`src/rtl/coffee_ctrl_pkg.sv`:
```
// Shared definitions for the coffee-machine controller.
// Holds the state encoding, the price and coin values, and the selector codes
// that tell the datapath adder whether to add one or two units.
package coffee_ctrl_pkg;

   localparam logic [2:0] S_IDLE   = 3'd0;
   localparam logic [2:0] S_LOAD   = 3'd1;
   localparam logic [2:0] S_CHECK  = 3'd2;
   localparam logic [2:0] S_CHANGE = 3'd3;
   localparam logic [2:0] S_BREW   = 3'd4;
   localparam logic [2:0] S_CLEAR  = 3'd5;
   localparam logic [2:0] S_REFUND = 3'd6;

   typedef enum logic [2:0] {
      ST_IDLE   = S_IDLE,
      ST_LOAD   = S_LOAD,
      ST_CHECK  = S_CHECK,
      ST_CHANGE = S_CHANGE,
      ST_BREW   = S_BREW,
      ST_CLEAR  = S_CLEAR,
      ST_REFUND = S_REFUND
   } state_t;

   localparam logic [2:0] PRICE = 3'd3;
   localparam logic [2:0] COIN1 = 3'd1;
   localparam logic [2:0] COIN2 = 3'd2;

   localparam logic SEL_ADD1 = 1'b0;
   localparam logic SEL_ADD2 = 1'b1;

   // Credit added by the datapath for a given selector choice.
   function automatic logic [2:0] coin_value(input logic sel);
      return (sel == SEL_ADD2) ? COIN2 : COIN1;
   endfunction

endpackage

```
`src/rtl/coffee_ctrl_brew_timer.sv`:
```
// Brew-length down-counter.
// start  : loads BREW_CYCLES; the count then runs down to zero.
// done   : high in the last cycle of the brew (count == 1).
// clk_sys / rst_b : controller clock and asynchronous active-low reset.
module coffee_ctrl_brew_timer #(
   parameter int unsigned BREW_CYCLES = 8,
   parameter int unsigned TMR_W       = 4
) (
   input  logic clk_sys,
   input  logic rst_b,
   input  logic start,
   output logic done
);

   logic [TMR_W-1:0] cnt;

   always_ff @(posedge clk_sys or negedge rst_b) begin
      if (!rst_b) begin
         cnt <= '0;
      end else if (start) begin
         cnt <= TMR_W'(BREW_CYCLES);
      end else if (cnt != '0) begin
         cnt <= cnt - TMR_W'(1);
      end
   end

   assign done = (cnt == TMR_W'(1));

endmodule

```
`src/rtl/coffee_ctrl.sv`:
```
// Coffee-machine control unit.
// Drives the credit datapath (selector, adder, counter) from the coin and
// cancel pulses, reads back the 3-unit comparator flags and sequences
// dispensing, change and refunds. All outputs are registered.
// Inputs : clock, rst_n, coin_1, coin_2, cancel, less_3, eql_3, grt_3
// Outputs: sel_en, sel_sel, cnt_ld, cnt_en, cnt_ud, coffee_out, change,
//          coin_reject, busy
//
// state  | meaning
// IDLE   | waiting for a coin or cancel
// LOAD   | datapath adds the selected coin value to the credit
// CHECK  | comparator flags decide: wait, brew, or pay change first
// CHANGE | return one unit per cycle until credit equals the price
// BREW   | valve open for BREW_CYCLES cycles
// CLEAR  | consume the price: three down-counts, no change
// REFUND | return one unit per cycle until credit is zero
module coffee_ctrl
   import coffee_ctrl_pkg::*;
#(
   parameter int unsigned BREW_CYCLES = 8,
   parameter int unsigned TMR_W       = 4
) (
   input  logic Coffee_ctrl_clock,
   input  logic Coffee_ctrl_rst_n,
   input  logic Coffee_ctrl_coin_1,
   input  logic Coffee_ctrl_coin_2,
   input  logic Coffee_ctrl_cancel,
   input  logic Coffee_ctrl_less_3,
   input  logic Coffee_ctrl_eql_3,
   input  logic Coffee_ctrl_grt_3,
   output logic Coffee_ctrl_sel_en,
   output logic Coffee_ctrl_sel_sel,
   output logic Coffee_ctrl_cnt_ld,
   output logic Coffee_ctrl_cnt_en,
   output logic Coffee_ctrl_cnt_ud,
   output logic Coffee_ctrl_coffee_out,
   output logic Coffee_ctrl_change,
   output logic Coffee_ctrl_coin_reject,
   output logic Coffee_ctrl_busy
);

   state_t     state;
   logic [2:0] shadow;      // mirror of the datapath credit counter
   logic [2:0] flags;
   logic       any_coin;
   logic       tmr_start;
   logic       tmr_done;

   assign flags    = {Coffee_ctrl_less_3, Coffee_ctrl_eql_3, Coffee_ctrl_grt_3};
   assign any_coin = Coffee_ctrl_coin_1 | Coffee_ctrl_coin_2;

   // Timer is loaded on the edge that enters BREW, so it reads BREW_CYCLES
   // in the first brew cycle and 1 in the last.
   assign tmr_start = ((state == ST_CHECK)  && (flags == 3'b010)) ||
                      ((state == ST_CHANGE) && (shadow == PRICE + 3'd1));

   coffee_ctrl_brew_timer #(
      .BREW_CYCLES (BREW_CYCLES),
      .TMR_W       (TMR_W)
   ) u_brew_timer (
      .clk_sys (Coffee_ctrl_clock),
      .rst_b   (Coffee_ctrl_rst_n),
      .start   (tmr_start),
      .done    (tmr_done)
   );

   // Outputs are set on the transition into the state they belong to.
   always_ff @(posedge Coffee_ctrl_clock or negedge Coffee_ctrl_rst_n) begin
      if (!Coffee_ctrl_rst_n) begin
         state                   <= ST_IDLE;
         shadow                  <= '0;
         Coffee_ctrl_sel_en      <= 1'b0;
         Coffee_ctrl_sel_sel     <= SEL_ADD1;
         Coffee_ctrl_cnt_ld      <= 1'b0;
         Coffee_ctrl_cnt_en      <= 1'b0;
         Coffee_ctrl_cnt_ud      <= 1'b0;
         Coffee_ctrl_coffee_out  <= 1'b0;
         Coffee_ctrl_change      <= 1'b0;
         Coffee_ctrl_coin_reject <= 1'b0;
         Coffee_ctrl_busy        <= 1'b0;
      end else begin
         Coffee_ctrl_sel_en      <= 1'b0;
         Coffee_ctrl_cnt_ld      <= 1'b0;
         Coffee_ctrl_cnt_en      <= 1'b0;
         Coffee_ctrl_cnt_ud      <= 1'b0;   // controller only ever counts down
         Coffee_ctrl_coffee_out  <= 1'b0;
         Coffee_ctrl_change      <= 1'b0;
         Coffee_ctrl_coin_reject <= (state != ST_IDLE) && any_coin;
         Coffee_ctrl_busy        <= 1'b1;

         case (state)
            ST_IDLE: begin
               if (Coffee_ctrl_cancel && (shadow != 3'd0)) begin
                  state                   <= ST_REFUND;
                  Coffee_ctrl_cnt_en      <= 1'b1;
                  Coffee_ctrl_change      <= 1'b1;
                  Coffee_ctrl_coin_reject <= any_coin;
               end else if (Coffee_ctrl_coin_1 && Coffee_ctrl_coin_2) begin
                  Coffee_ctrl_coin_reject <= 1'b1;
                  Coffee_ctrl_busy        <= 1'b0;
               end else if (any_coin) begin
                  state               <= ST_LOAD;
                  Coffee_ctrl_sel_sel <= Coffee_ctrl_coin_2 ? SEL_ADD2 : SEL_ADD1;
                  Coffee_ctrl_sel_en  <= 1'b1;
                  Coffee_ctrl_cnt_ld  <= 1'b1;
               end else begin
                  Coffee_ctrl_busy <= 1'b0;
               end
            end

            ST_LOAD: begin
               shadow <= shadow + coin_value(Coffee_ctrl_sel_sel);
               state  <= ST_CHECK;
            end

            ST_CHECK: begin
               case (flags)
                  3'b100: begin
                     state            <= ST_IDLE;
                     Coffee_ctrl_busy <= 1'b0;
                  end
                  3'b010: begin
                     state                  <= ST_BREW;
                     Coffee_ctrl_coffee_out <= 1'b1;
                  end
                  3'b001: begin
                     state              <= ST_CHANGE;
                     Coffee_ctrl_cnt_en <= 1'b1;
                     Coffee_ctrl_change <= 1'b1;
                  end
                  default: begin
                     // Inconsistent flags: hand back whatever is held.
                     if (shadow != 3'd0) begin
                        state              <= ST_REFUND;
                        Coffee_ctrl_cnt_en <= 1'b1;
                        Coffee_ctrl_change <= 1'b1;
                     end else begin
                        state            <= ST_IDLE;
                        Coffee_ctrl_busy <= 1'b0;
                     end
                  end
               endcase
            end

            ST_CHANGE: begin
               shadow <= shadow - 3'd1;
               if (shadow == PRICE + 3'd1) begin
                  state                  <= ST_BREW;
                  Coffee_ctrl_coffee_out <= 1'b1;
               end else begin
                  Coffee_ctrl_cnt_en <= 1'b1;
                  Coffee_ctrl_change <= 1'b1;
               end
            end

            ST_BREW: begin
               if (tmr_done) begin
                  state              <= ST_CLEAR;
                  Coffee_ctrl_cnt_en <= 1'b1;
               end else begin
                  Coffee_ctrl_coffee_out <= 1'b1;
               end
            end

            ST_CLEAR: begin
               shadow <= shadow - 3'd1;
               if (shadow == 3'd1) begin
                  state            <= ST_IDLE;
                  Coffee_ctrl_busy <= 1'b0;
               end else begin
                  Coffee_ctrl_cnt_en <= 1'b1;
               end
            end

            ST_REFUND: begin
               if (shadow <= 3'd1) begin
                  shadow           <= '0;
                  state            <= ST_IDLE;
                  Coffee_ctrl_busy <= 1'b0;
               end else begin
                  shadow             <= shadow - 3'd1;
                  Coffee_ctrl_cnt_en <= 1'b1;
                  Coffee_ctrl_change <= 1'b1;
               end
            end

            default: begin
               state            <= ST_IDLE;
               Coffee_ctrl_busy <= 1'b0;
            end
         endcase
      end
   end

endmodule
```
`config.mk`:
```
export PLATFORM = asap7
export DESIGN_NAME = coffee_ctrl
export DESIGN_NICKNAME = d
export VERILOG_FILES = /design/src/rtl/coffee_ctrl_pkg.sv /design/src/rtl/coffee_ctrl_brew_timer.sv /design/src/rtl/coffee_ctrl.sv
export SDC_FILE = /design/constraint.sdc
export NUM_CORES = 1
export LEC_CHECK = 0
export BUFFER_PORTS_ARGS = -buffer_cell BUFx3_ASAP7_75t_R
export CAP_MARGIN = 40
export CORE_ASPECT_RATIO = 1.4
export CORE_MARGIN = 2
export CORE_UTILIZATION = 58
export CORNER = TC
export DETAILED_ROUTE_END_ITERATION = 16
export PLACE_DENSITY = 0.9
export SLEW_MARGIN = 20
export SYNTH_ARGS = -nofsm -noshare
export SYNTH_HDL_FRONTEND = slang
export SYNTH_HIERARCHICAL = 1
export SYNTH_MINIMUM_KEEP_SIZE = 0
export SYNTH_SLANG_ARGS = --single-unit
```
`constraint.sdc`:
```
# times in ps, capacitances in fF
create_clock -name Coffee_ctrl_clock -period 330 [get_ports Coffee_ctrl_clock]
set_input_delay 33 -clock Coffee_ctrl_clock [delete_from_list [all_inputs] [get_ports Coffee_ctrl_clock]]
set_output_delay 33 -clock Coffee_ctrl_clock [all_outputs]
set_load 1 [all_outputs]
```
# ---- Word-level counts from Yosys, hierarchy flattened
# Index checks and enable logic that the tools add are counted.
dict set report word_totals {
  regBits 17
  inputBits 8
}
dict set report classes {
  n_addsub 3
  order_cmp 1
  n_eq_ne 18
  n_mux 39
  bitwise_logic 3
  n_reduce_logical 18
}
# operator count
set op_table {}
lappend op_table {{3-bit two-way mux} 9}
lappend op_table {{3-bit one-hot mux with 7 select lines} 1}
lappend op_table {{1-bit two-way mux} 18}
lappend op_table {{3-bit one-hot mux with 3 select lines} 2}
lappend op_table {{3-bit == test, second input constant} 5}
lappend op_table {{3-bit by 1-bit == test with 1-bit output, second input constant} 3}
lappend op_table {{3-bit by 2-bit == test with 1-bit output, second input constant} 3}
lappend op_table {{3-bit nonzero test} 3}
lappend op_table {{4-bit two-way mux} 2}
lappend op_table {{2-bit != test, second input constant} 3}
lappend op_table {{3-bit != test, second input constant} 2}
lappend op_table {{1-bit one-hot mux with 6 select lines} 1}
lappend op_table {{6-bit AND reduction} 1}
lappend op_table {{2-bit OR reduction} 3}
lappend op_table {{1-bit logical AND} 5}
lappend op_table {{1-bit one-hot mux with 5 select lines} 1}
lappend op_table {{4-bit by 1-bit == test with 1-bit output, second input constant} 1}
lappend op_table {{1-bit one-hot mux with 2 select lines} 2}
lappend op_table {{1-bit one-hot mux with 4 select lines} 1}
lappend op_table {{4-bit AND reduction} 1}
lappend op_table {{4-bit nonzero test} 1}
lappend op_table {{4-bit by 1-bit subtractor with 4-bit output, second input constant} 1}
lappend op_table {{3-bit by 2-bit adder with 3-bit output} 1}
lappend op_table {{3-bit by 1-bit less-or-equal comparator with 1-bit output, second input constant} 1}
lappend op_table {{other kinds (10)} 11}

# ---- Depth between registers and ports, before layout
# Gate-level depths: netlist of the first run.
dict set report logic_depth {
  depth_word 5
  depth_mapped 7
  mapped_depth_nobuf 7
}

# ---- Modules after synthesis
# The synthesis of the first run kept the hierarchy.
# module n_inst cells_per_inst area_each_um2 seq_area_each_um2
set modules_own_cells {}
lappend modules_own_cells {coffee_ctrl 1 116 14.901 4.928}
lappend modules_own_cells {coffee_ctrl_brew_timer 1 20 2.931 1.516}

# ---- Least setup slack after synthesis of the first run
# OpenSTA, ideal clock, no wires.
dict set report synth_timing {
  path_kind {register -> register}
  from {register shadow[2]}
  to {register state[1]}
  arrival_time_ps 225.1
  required_ps 311.0
  path_slack_ps 85.9
  stages_incl_launch_ff 6
  period_less_slack_ps 244.1
  path_cell_list {DFFASRHQNx1 NAND2x2 AND4x1 AOI21x1 NAND3x1 OA31x2}
}
dict set report synth_via {
  elab_chain_len 4
  elab_cells_between_ends 15
  cone_classes {order compare (1); eq/ne (7); mux (4); reduce/logical (3)}
}
# item line
set synth_lines {}
lappend synth_lines {{start: declaration} coffee_ctrl.sv:43} ;# logic [2:0] shadow;
lappend synth_lines {{start signal: assignment} coffee_ctrl.sv:112} ;# shadow <= shadow + coin_value(Coffee_ctrl_sel_sel);
lappend synth_lines {{start signal: assignment} coffee_ctrl.sv:146} ;# shadow <= shadow - 3'd1;
lappend synth_lines {{start signal: assignment} coffee_ctrl.sv:166} ;# shadow <= shadow - 3'd1;
lappend synth_lines {{3-bit nonzero test} {coffee_ctrl.sv:93, coffee_ctrl.sv:133}}
lappend synth_lines {{3-bit two-way mux / 1-bit logical AND (equally long branches)} {coffee_ctrl.sv:133, coffee_ctrl.sv:93}}
lappend synth_lines {{3-bit one-hot mux with 3 select lines, or another cell as far along} coffee_ctrl.sv:117} ;# case (flags)
lappend synth_lines {{3-bit one-hot mux with 7 select lines / 6-bit AND reduction (equally long branches)} -}
lappend synth_lines {{end signal: assignment} coffee_ctrl.sv:94} ;# state <= ST_REFUND;
lappend synth_lines {{end signal: assignment} coffee_ctrl.sv:119} ;# state <= ST_IDLE;
lappend synth_lines {{end signal: assignment} coffee_ctrl.sv:134} ;# state <= ST_REFUND;
lappend synth_lines {{end: declaration} coffee_ctrl.sv:42} ;# state_t state;
# Parallel ways exist; a longest one is shown, timed or not.
# A chain may end at the register's enable or synchronous reset.

# ---- Worst setup path in the final report of the first run
dict set report layout_timing {
  from {register shadow[0]}
  to {register state[1]}
}
# The elaborated chain is that of the path after synthesis.

==> results of run 1 <==
cell usage in the layout, fill, tap and decap left out:
cell,count
AND5x1,3
NOR2x1,5
OR4x1,2
TIEHIx1,17
NAND3x2,1
AO211x2,1
NAND2x1,4
OA211x2,3
AND3x4,1
DFFASRHQNx1,17
XOR2x2,1
OR2x2,3
OR3x1,5
NAND2x2,2
BUFx3,16
OAI21x1,4
AND3x2,1
INVx1,24
AND3x1,5
TIELOx1,1
AND4x1,3
OR2x4,1
AOI21x1,8
OR5x1,2
BUFx2,8
INVx2,1
AO21x1,12
NAND3x1,1
MAJx2,1
AO221x1,3
XNOR2x2,2
AND2x2,3
AO32x1,2
OA21x2,4
OA31x2,1
kinds of logic (layout without fill, tap and decap cells):
group           Yosys count  in the layout
buf+inv                  32             49
fa+ha+maj                 1              1
flops                    17             17
xor+xnor                  3              3
compound gates           38             38
simple gates             42             42
other cells               3             18
power breakdown:
part | total [mW] | switching [mW] | internal (mW)
sequential | 0.140 | 0.0453 | 0.0945
clock | 0.0306 | 0.0182 | 0.0124
combinational | 0.245 | 0.117 | 0.128
cell type report:
type / instances / area [µm²]
clock buffers: 4 / 0.2916
tie cells: 18 / 0.7873
flip-flops and latches: 17 / 6.444
fillers: 162 / 7.450
well taps: 46 / 1.341
inverters: 25 / 1.108
multi-input cells: 84 / 9.390
repair buffers: 20 / 1.691
metal layers:
layer	vias up	share of wire (%)
M7	-	0
M6	0	0
M5	0	3.2
M4	14	5.4
M3	57	57
M2	718	34
M1	510	-
critical path, cell delays in order (launching register included):
cell and delay, ps:
DFFASRHQNx1 102, NAND3x2 45, AND5x1 48, AOI21x1 15
NAND2x1 21, OA31x2 34
what timing repair did:
action                                 CTS  global route
setup endpoints to repair                0             0
hold buffers                             4             0
endpoints found under the hold margin   18             0
state kept, by name, indices dropped and copies added (netlist names):
| signal | flops |
|---|---|
| Coffee_ctrl_busy | 1 |
| Coffee_ctrl_change | 1 |
| Coffee_ctrl_cnt_en | 1 |
| Coffee_ctrl_cnt_ld | 1 |
| Coffee_ctrl_coffee_out | 1 |
| Coffee_ctrl_coin_reject | 1 |
| Coffee_ctrl_sel_sel | 1 |
| shadow | 3 |
| state | 3 |
| u_brew_timer/cnt | 4 |
final timing paths:
check                           slack, ps                   to  depth (start not counted)
worst max-delay path                   47             state[1]                          5
worst min-delay path                    6             state[0]                          3
worst max register to register         47             state[1]                          5
worst min register to register         64  u_brew_timer/cnt[3]                          1
max in group asynchronous             269   Coffee_ctrl_cnt_en                          4
min in group Coffee_ctrl_clock         10  Coffee_ctrl_sel_sel                          3
through the flow:
stage | std cells | instance area, µm² | hold slack [ps] | worst slack [ps]
2_1_floorplan | 151 | 18.49 | 11.84 | 85.89
3_3_place_gp | 206 | 20.47 | 36.70 | 56.06
3_5_place_dp | 206 | 20.47 | 37.02 | 51.93
4_1_cts | 214 | 21.05 | 5.313 | 48.85
5_1_grt | 214 | 21.05 | 4.516 | 36.66
6_report | 214 | 21.05 | 5.872 | 46.71
==> reports/metrics.yaml, run 1 <==
rows: 23
synthArstFlopShare_pct: 100.0
power_uw: 415.3
syn-cell-area_um2: 17.83
core_um2: 28.50
netlist.area_leader.share_pct: 36.14
rsz0062_at_grt: "false"
ctsHtreeMaxLevel: 1
clock.fmax_mhz: 3530
syn2layout_area_growth_pct: 18.07
yosysMostFrequentCell: "INVx1"
endpoint_kind: "flip-flop"
wire_per_inst_um: 1.481
cts_inserted_buffers: 3
final_util_pct: 73.86
arrival_ps: 312
start_kind: "flip-flop"
synthTopCellsByCount: "INVx1 (24), DFFASRHQNx1 (17), AO21x1 (12), AOI21x1 (8)"
worstSkewPairLatency_ps: 44
final.period_utilization_pct: 85.85
cp_max_fo: 10
yosysWarningCount: 33
diodes: 0
dr_wl_m4_um: 17
synth_fa_ha_area_share_pct: 0.7359
peakVddDrop_mv: 10.22
drv_slew: 0
postRouteWirelength_um: 317
grtUsagem3_pct: 10.15
synth_comb_area_leader: "simple AND/OR/NAND/NOR gates"
synthCells: 136
dr.pass1.iters: 4
first_global_vias: 1215
drive_gt1_share_pct: 29.76
skew_ps: 3.251
synthDistinctLibCells: 36
use_m2_pct: 8.053
wl_m3_um: 180
drc: 0
p_leak_nw: 14.30
maxCapViolCount: 0
io_pins: 17
yosysSeqAreaShare_pct: 36.14
synth_seq_cells: 17
gpl.final_weighted_congestion: 0.5359
synth_largest_area_cell: "DFFASRHQNx1"
synth_compound_area_share_pct: 24.28
finalSetupViolCount: 0
synth-simple-area-share_pct: 24.94
nets: 177
power.density_nw_per_um2: 19730
yosys_most_used_dff: "DFFASRHQNx1"
dp_hpwl_um: 253.1
die_h_um: 10.56
avgViaCountPerCell: 6.070
yosys.area_share.xor_xnor_pct: 2.698
worst-setup-path-type: "flip-flop to flip-flop"
cp.required_ps: 358
hp-class: "input port to asynchronous set/reset pin"
drtAntennaViolNets: 0
grt_start_max_net_pins: 14
port_buffers: 15
final.setup.tns_ps: 0
period_needed_ps: 283.3
m2_length_um: 108
cts_tree: "built"
path_clk_slew_ps: 28
reg2reg_from: "shadow[0]"
ctsResizeCount: 0
cts_root_buf: "BUFx2"
globalRoutem4Util_pct: 0.9202
track_usage_pct: 4.403
cts.sinks: 17
critPathLaunch: "shadow[0]"
dieArea_um2: 91.72
status: "finished, final reports clean"
busiest_layer: "M3"
post_synth.cell_area_avg_um2: 0.1311
vias: 1299
grt_overflow: 0
relSlewSlack_pct: 66.03
clockBufferDepth: 2
drtIter0Drc: 74
synth_area_leaders: "DFFASRHQNx1 (36%), AO21x1 (5.9%), INVx1 (5.9%)"
initial_utilization_pct: 62.56
grt_first_pass_wirelength_um: 538
worstMarginPinSlew_ps: 108.7
hold_viol_final: 0
cts_setup_buffers: 0
die_x_um: 8.686
(Power assumes the default switching activity.)
==> run 2: changes to the inputs <==
CORE_UTILIZATION = 30   (was 58)
PLACE_DENSITY = default   (was 0.9)
==> run 2 against run 1 <==
  * Maximum frequency grew 0.67%
  * Die area is 50% higher
  * Non-clock buffer count unchanged
  * Setup slack improved by 1.9 ps
  * Critical endpoint is now u_brew_timer/cnt[0]
  * Largest cell class unchanged
==> reports/metrics.yaml, run 2 (synthesis results as in run 1) <==
crit_buf_inv: 1  # was 0
grt_first_pass_wirelength_um: 532  # was 538 µm
core_um2: 57.26  # was 28.50 µm²
cp_cell_sequence: "NAND2x1, OR5x1, OAI21x1, INVx1, AND3x2"  # was NAND3x2, AND5x1, AOI21x1, NAND2x1, OA31x2
final_common_cell: "INVx1"  # unchanged
wire_per_inst_um: 1.350  # was 1.481 µm
internal_power_uw: 246.5  # was 235.2 µW
drc: 0  # unchanged
skew_ps: 4.671  # was 3.251 ps
cts_inserted_buffers: 3  # unchanged
final.setup.tns_ps: 0  # unchanged
finalSetupViolCount: 0  # unchanged
die_x_um: 10.52  # was 8.686 µm
die_h_um: 13.12  # was 10.56 µm
regMostFlops: "u_brew_timer/cnt"  # unchanged
nets: 177  # unchanged
critPathMaxStageDelay_ps: 105  # was 102 ps
wl_m3_um: 168  # was 180 µm
hp-class: "input port to flip-flop"  # was input port to asynchronous set/reset pin
avgViaCountPerCell: 5.291  # was 6.070
clkPwrFrac_pct: 9.8  # was 7.4%
n_fill_cell: 325  # was 162
clock.fmax_mhz: 3554  # was 3530 MHz
status: "finished, final reports clean"  # unchanged
crit_family: "simple AND/OR/NAND/NOR gates"  # unchanged
track_usage_pct: 2.909  # was 4.403%
first_global_vias: 1203  # was 1215
cp_max_fo: 12  # was 10
ctsResizeCount: 0  # unchanged
postPlaceCellArea_um2: 21.14  # was 20.47 µm²
cts_tree: "built"  # unchanged
combPwrFrac_pct: 58.0  # was 59.0%
port_buffers: 15  # unchanged
rows: 33  # was 23
layout_common_cells: "INVx1 (24), DFFASRHQNx1 (17), TIEHIx1 (17), BUFx3 (17), AO21x1 (12)"  # was INVx1 (24), DFFASRHQNx1 (17), TIEHIx1 (17)
peakVddDrop_mv: 3.443  # was 10.22 mV
relSlewSlack_pct: 66.44  # was 66.03%
worst-setup-path-type: "flip-flop to flip-flop"  # unchanged
worstMarginPinSlew_ps: 107.4  # was 108.7 ps
initial_utilization_pct: 31.14  # was 62.56%
p_leak_nw: 14.59  # was 14.30 nW
power.density_nw_per_um2: 19570  # was 19730 nW/µm²
io_pins: 17  # unchanged
syn2layout_area_growth_pct: 22.16  # was 18.07%
ctsHtreeMaxLevel: 1  # unchanged
cts_setup_buffers: 0  # unchanged
m2_length_um: 113  # was 108 µm
final_area_um2: 21.78  # was 21.05 µm²
vias: 1238  # was 1299
maxCapViolCount: 0  # unchanged
largest_reg_flops: 4  # unchanged
start_kind: "flip-flop"  # unchanged
postRouteWirelength_um: 316  # was 317 µm
grt_overflow: 0  # unchanged
critPathSlowestCell: "DFFASRHQNx1"  # unchanged
drive_gt1_share_pct: 29.76  # unchanged
endpoint_kind: "flip-flop"  # unchanged
grt_start_max_net_pins: 18  # was 14
cts_root_buf: "BUFx2"  # unchanged
top_regs: "u_brew_timer/cnt (4), shadow (3), state (3)"  # unchanged
cp.required_ps: 363  # was 358 ps
drtIter0Drc: 41  # was 74
switchingPower_uw: 179.7  # was 180.1 µW
diodes: 0  # unchanged
regArea_um2: 6.444  # unchanged
worstSkewPairLatency_ps: 46  # was 44 ps
seqPwrFrac_pct: 32.2  # was 33.7%
hold_viol_final: 0  # unchanged
drv_slew: 0  # unchanged
multi_input_area_um2: 9.390  # unchanged
dieArea_um2: 138.0  # was 91.72 µm²
arrival_ps: 314  # was 312 ps
rsz0062_at_grt: "false"  # unchanged
final.period_utilization_pct: 85.27  # was 85.85%
drtAntennaViolNets: 0  # unchanged
clockBufferDepth: 2  # unchanged
dr_wl_m4_um: 18  # was 17 µm
sw_frac_of_total_pct: 42.16  # was 43.37%
cts.sinks: 17  # unchanged
dp_hpwl_um: 263.7  # was 253.1 µm
period_needed_ps: 281.4  # was 283.3 ps
gpl.final_weighted_congestion: 0.5031  # was 0.5359
path_clk_slew_ps: 32  # was 28 ps
dr.pass1.iters: 3  # was 4
[run 2: cell count changes in the layout (fill, tap and decap cells not counted)]
cell    delta
BUFx3      +1
BUFx10     +1
BUFx2      -2
[run 2: area by class of cell]
| type | instances | share of cell area, % |
|---|---|---|
| clock buffers | 4 | 1.941 |
| multi-input cells | 84 | 43.11 |
| well taps | 66 | 8.835 |
| inverters | 25 | 5.087 |
| repair buffers | 20 | 7.831 |
| tie cells | 18 | 3.614 |
| flip-flops and latches | 17 | 29.59 |
[run 2: worst reg2reg max path: cells and delay by family, from the launching register on]
kind / cells / stage delay (ps)
flip-flops: 1 / 105
buffers and inverters: 1 / 21
AND/OR/NAND/NOR: 3 / 117
AO/OA/AOI/OAI: 1 / 26
[run 2: per-stage QoR]
| step | hold slack, ps | power (mW) | utilization, % | worst slack [ps] | std cells |
|---|---|---|---|---|---|
| 3_5_place_dp | 37.40 | 0.3871 | 36.92 | 49.99 | 227 |
| 4_1_cts | 7.205 | 0.4293 | 38.04 | 47.82 | 234 |
| 6_report | 9.938 | 0.4262 | 38.04 | 48.60 | 234 |
| 2_1_floorplan | 11.84 | 0.3593 | - | 85.89 | 151 |
| 5_1_grt | 7.872 | 0.4459 | 38.04 | 37.09 | 234 |
| 3_3_place_gp | 37.44 | 0.3867 | 36.92 | 47.89 | 227 |
[run 2: worst paths after layout]
| check | startpoint | endpoint | slack, ps | cells past startpoint |
|---|---|---|---|---|
| hold reg to reg | u_brew_timer/cnt[3] | u_brew_timer/cnt[3] | 61 | 1 |
| hold / removal | Coffee_ctrl_coin_2 | Coffee_ctrl_sel_sel | 10 | 3 |
| setup / recovery | state[2] | u_brew_timer/cnt[0] | 49 | 5 |
| setup reg to reg | state[2] | u_brew_timer/cnt[0] | 49 | 5 |
| min in group asynchronous | Coffee_ctrl_rst_n | state[2] | 20 | 3 |
| max in group asynchronous | Coffee_ctrl_rst_n | Coffee_ctrl_sel_sel | 287 | 3 |
[run 2: repair_timing]
item	CTS	global route
hold buffers	3	0
setup endpoints to repair	0	0
hold endpoints to repair	18	0
[run 2: power groups by stage]
stage / Sequential (mW) / Combinational (mW) / Clock, mW
finish: 0.137 / 0.247 / 0.0416
global route: 0.141 / 0.261 / 0.0444
CTS: 0.138 / 0.249 / 0.0430
detailed placement: 0.140 / 0.247 / 0
global placement: 0.139 / 0.247 / 0
floorplan: 0.117 / 0.242 / 0
[run 2: metal layers]
layer	vias up	track usage [%]	part of all wire, %
M7	-	0	0
M6	0	0	0
M5	0	1.512	5.1
M4	16	0.7589	5.7
M3	31	6.108	53
M2	681	5.703	36
M1	510	-	-
==> run 3: changes to the inputs <==
CTS_BUF_LIST = BUFx8_ASAP7_75t_R BUFx16f_ASAP7_75t_R   (was default)
==> run 3 against run 2 <==
  * Combinational power about the same
  * Routed wire length unchanged
  * Via count increased by 0.73%
  * Maximum frequency increased by 0.14%
  * Setup slack improved by 0.39 ps
  * Critical path depth unchanged
  * Sequential power about the same
  * Final cell count decreased by 0.43%
  * Clock skew decreased by 3.3 ps
  * First-iteration DRC count decreased by 29%
  * Non-clock buffer count decreased by 1
  * Clock power increased by 25%
  * Critical path type unchanged
  * Critical endpoint unchanged
==> reports/metrics.yaml, run 3 (synthesis results as in run 1) <==
layout_setup_ws_ps: 49.00  # was 48.60 ps
cts_inserted_buffers: 3  # unchanged
worst-setup-path-type: "flip-flop to flip-flop"  # unchanged
power.density_nw_per_um2: 20000  # was 19570 nW/µm²
final.setup.tns_ps: 0  # unchanged
multi_input_area_um2: 9.390  # unchanged
drv_slew: 0  # unchanged
dpl.cell_count: 227  # unchanged
n_fill_cell: 323  # was 325
relSlewSlack_pct: 65.96  # was 66.44%
worstMarginPinSlew_ps: 108.9  # was 107.4 ps
avgViaCountPerCell: 5.352  # was 5.291
start_kind: "flip-flop"  # unchanged
drc: 0  # unchanged
finalSetupViolCount: 0  # unchanged
final_area_um2: 21.87  # was 21.78 µm²
hold_ws_ps: 4.975  # was 9.938 ps
worstSkewPairLatency_ps: 44  # was 46 ps
reg2reg_from: "state[2]"  # unchanged
grt_start_max_net_pins: 18  # unchanged
status: "finished, final reports clean"  # unchanged
wire_per_inst_um: 1.356  # was 1.350 µm
cp_max_fo: 12  # unchanged
drtAntennaViolNets: 0  # unchanged
vias: 1247  # was 1238
die_x_um: 10.52  # unchanged
critPathLaunch: "state[2]"  # unchanged
rows: 33  # unchanged
grt_overflow: 0  # unchanged
core_um2: 57.26  # unchanged
dr.pass1.iters: 4  # was 3
pre_cts_ws_ps: 49.99  # unchanged
ctsHtreeMaxLevel: 1  # unchanged
final.period_utilization_pct: 85.15  # was 85.27%
p_leak_nw: 14.77  # was 14.59 nW
clockBufferDepth: 2  # unchanged
postPlaceCellArea_um2: 21.14  # unchanged
top_regs: "u_brew_timer/cnt (4), shadow (3), state (3)"  # unchanged
die_h_um: 13.12  # unchanged
grt_first_pass_wirelength_um: 531  # was 532 µm
timing.rr.end: "u_brew_timer/cnt[0]"  # unchanged
final_common_cell: "INVx1"  # unchanged
cts_tree: "built"  # unchanged
diodes: 0  # unchanged
cts.sinks: 17  # unchanged
reg2reg_slack_ps: 49  # about the same
syn2layout_area_growth_pct: 22.65  # was 22.16%
postRouteWirelength_um: 316  # unchanged
drtIter0Drc: 29  # was 41
r2r_cells: 5  # unchanged
hp-class: "input port to asynchronous set/reset pin"  # was input port to flip-flop
layout_common_cells: "INVx1 (24), DFFASRHQNx1 (17), TIEHIx1 (17), BUFx3 (17), AO21x1 (12)"  # unchanged
largest_reg_flops: 4  # unchanged
clock.fmax_mhz: 3559  # was 3554 MHz
skew_ps: 1.404  # was 4.671 ps
nets: 176  # was 177
regArea_um2: 6.444  # unchanged
dp_hpwl_um: 263.7  # unchanged
fin_cells: 233  # was 234
maxCapViolCount: 0  # unchanged
power_uw: 437.3  # was 426.2 µW
cts_root_buf: "BUFx8"  # was BUFx2
final_util_pct: 38.20  # was 38.04%
drive_gt1_share_pct: 29.34  # was 29.76%
period_needed_ps: 281.0  # was 281.4 ps
io_pins: 17  # unchanged
arrival_ps: 309  # was 314 ps
initial_utilization_pct: 31.14  # unchanged
port_buffers: 15  # unchanged
rsz0062_at_grt: "false"  # unchanged
first_global_vias: 1201  # was 1203
endpoint_kind: "flip-flop"  # unchanged
hold_viol_final: 0  # unchanged
gpl.final_weighted_congestion: 0.5031  # unchanged
crit_end: "u_brew_timer/cnt[0]"  # unchanged
cp.required_ps: 358  # was 363 ps
regMostFlops: "u_brew_timer/cnt"  # unchanged
track_usage_pct: 2.914  # was 2.909%
path_clk_slew_ps: 14  # was 32 ps
peakVddDrop_mv: 3.250  # was 3.443 mV
dieArea_um2: 138.0  # unchanged
-- run 3: cell count changes in the layout (fill, tap and decap cells not counted), sizes merged --
cell,delta
INV,+1
BUF,-2
-- run 3: critical path, stage by stage (launching register included) --
cell	delay (ps)
DFFASRHQNx1	100
NAND2x1	42
OR5x1	41
OAI21x1	26
INVx1	21
AND3x2	30
-- run 3: cell type report --
type / instances / area share, %
clock inverters: 1 / 0.2667
repair buffers: 19 / 7.467
flip-flops and latches: 17 / 29.47
inverters: 25 / 5.067
clock buffers: 3 / 2.400
multi-input cells: 84 / 42.93
well taps: 66 / 8.800
tie cells: 18 / 3.600
-- run 3: worst min-delay path by stage --
stage | cells after the start | endpoint | start | slack [ps]
final | 2 | Coffee_ctrl_coin_reject | Coffee_ctrl_rst_n | 5
after detailed placement | 1 | Coffee_ctrl_cnt_ld | Coffee_ctrl_rst_n | 37
after floorplan | 0 | Coffee_ctrl_busy | Coffee_ctrl_rst_n | 12
after global routing | 2 | Coffee_ctrl_cnt_ld | Coffee_ctrl_rst_n | 6
after CTS | 2 | Coffee_ctrl_cnt_ld | Coffee_ctrl_rst_n | 5
after global placement | 1 | Coffee_ctrl_coin_reject | Coffee_ctrl_rst_n | 37
-- run 3: timing repair --
item / CTS / global route
resized for setup: 0 / 0
hold buffers: 2 / 0
setup buffers: 0 / 0
endpoints found under the hold margin: 18 / 0
-- run 3: metal layers --
layer / vias up / wire (µm) / track usage, %
M1: 508 / - / -
M2: 677 / 113 / 5.728
M3: 45 / 166 / 5.978
M4: 17 / 19 / 0.7589
M5: 0 / 16 / 1.686
M6: 0 / 0 / 0
M7: - / 0 / 0
-- run 3: where the power goes --
group | switching (mW) | leakage (nW) | internal, mW | total (mW)
registers | 0.0431 | 2.82 | 0.0951 | 0.138
clock network | 0.0204 | 0.767 | 0.0316 | 0.0520
logic | 0.117 | 11.2 | 0.130 | 0.247
total | 0.181 | 14.8 | 0.257 | 0.437
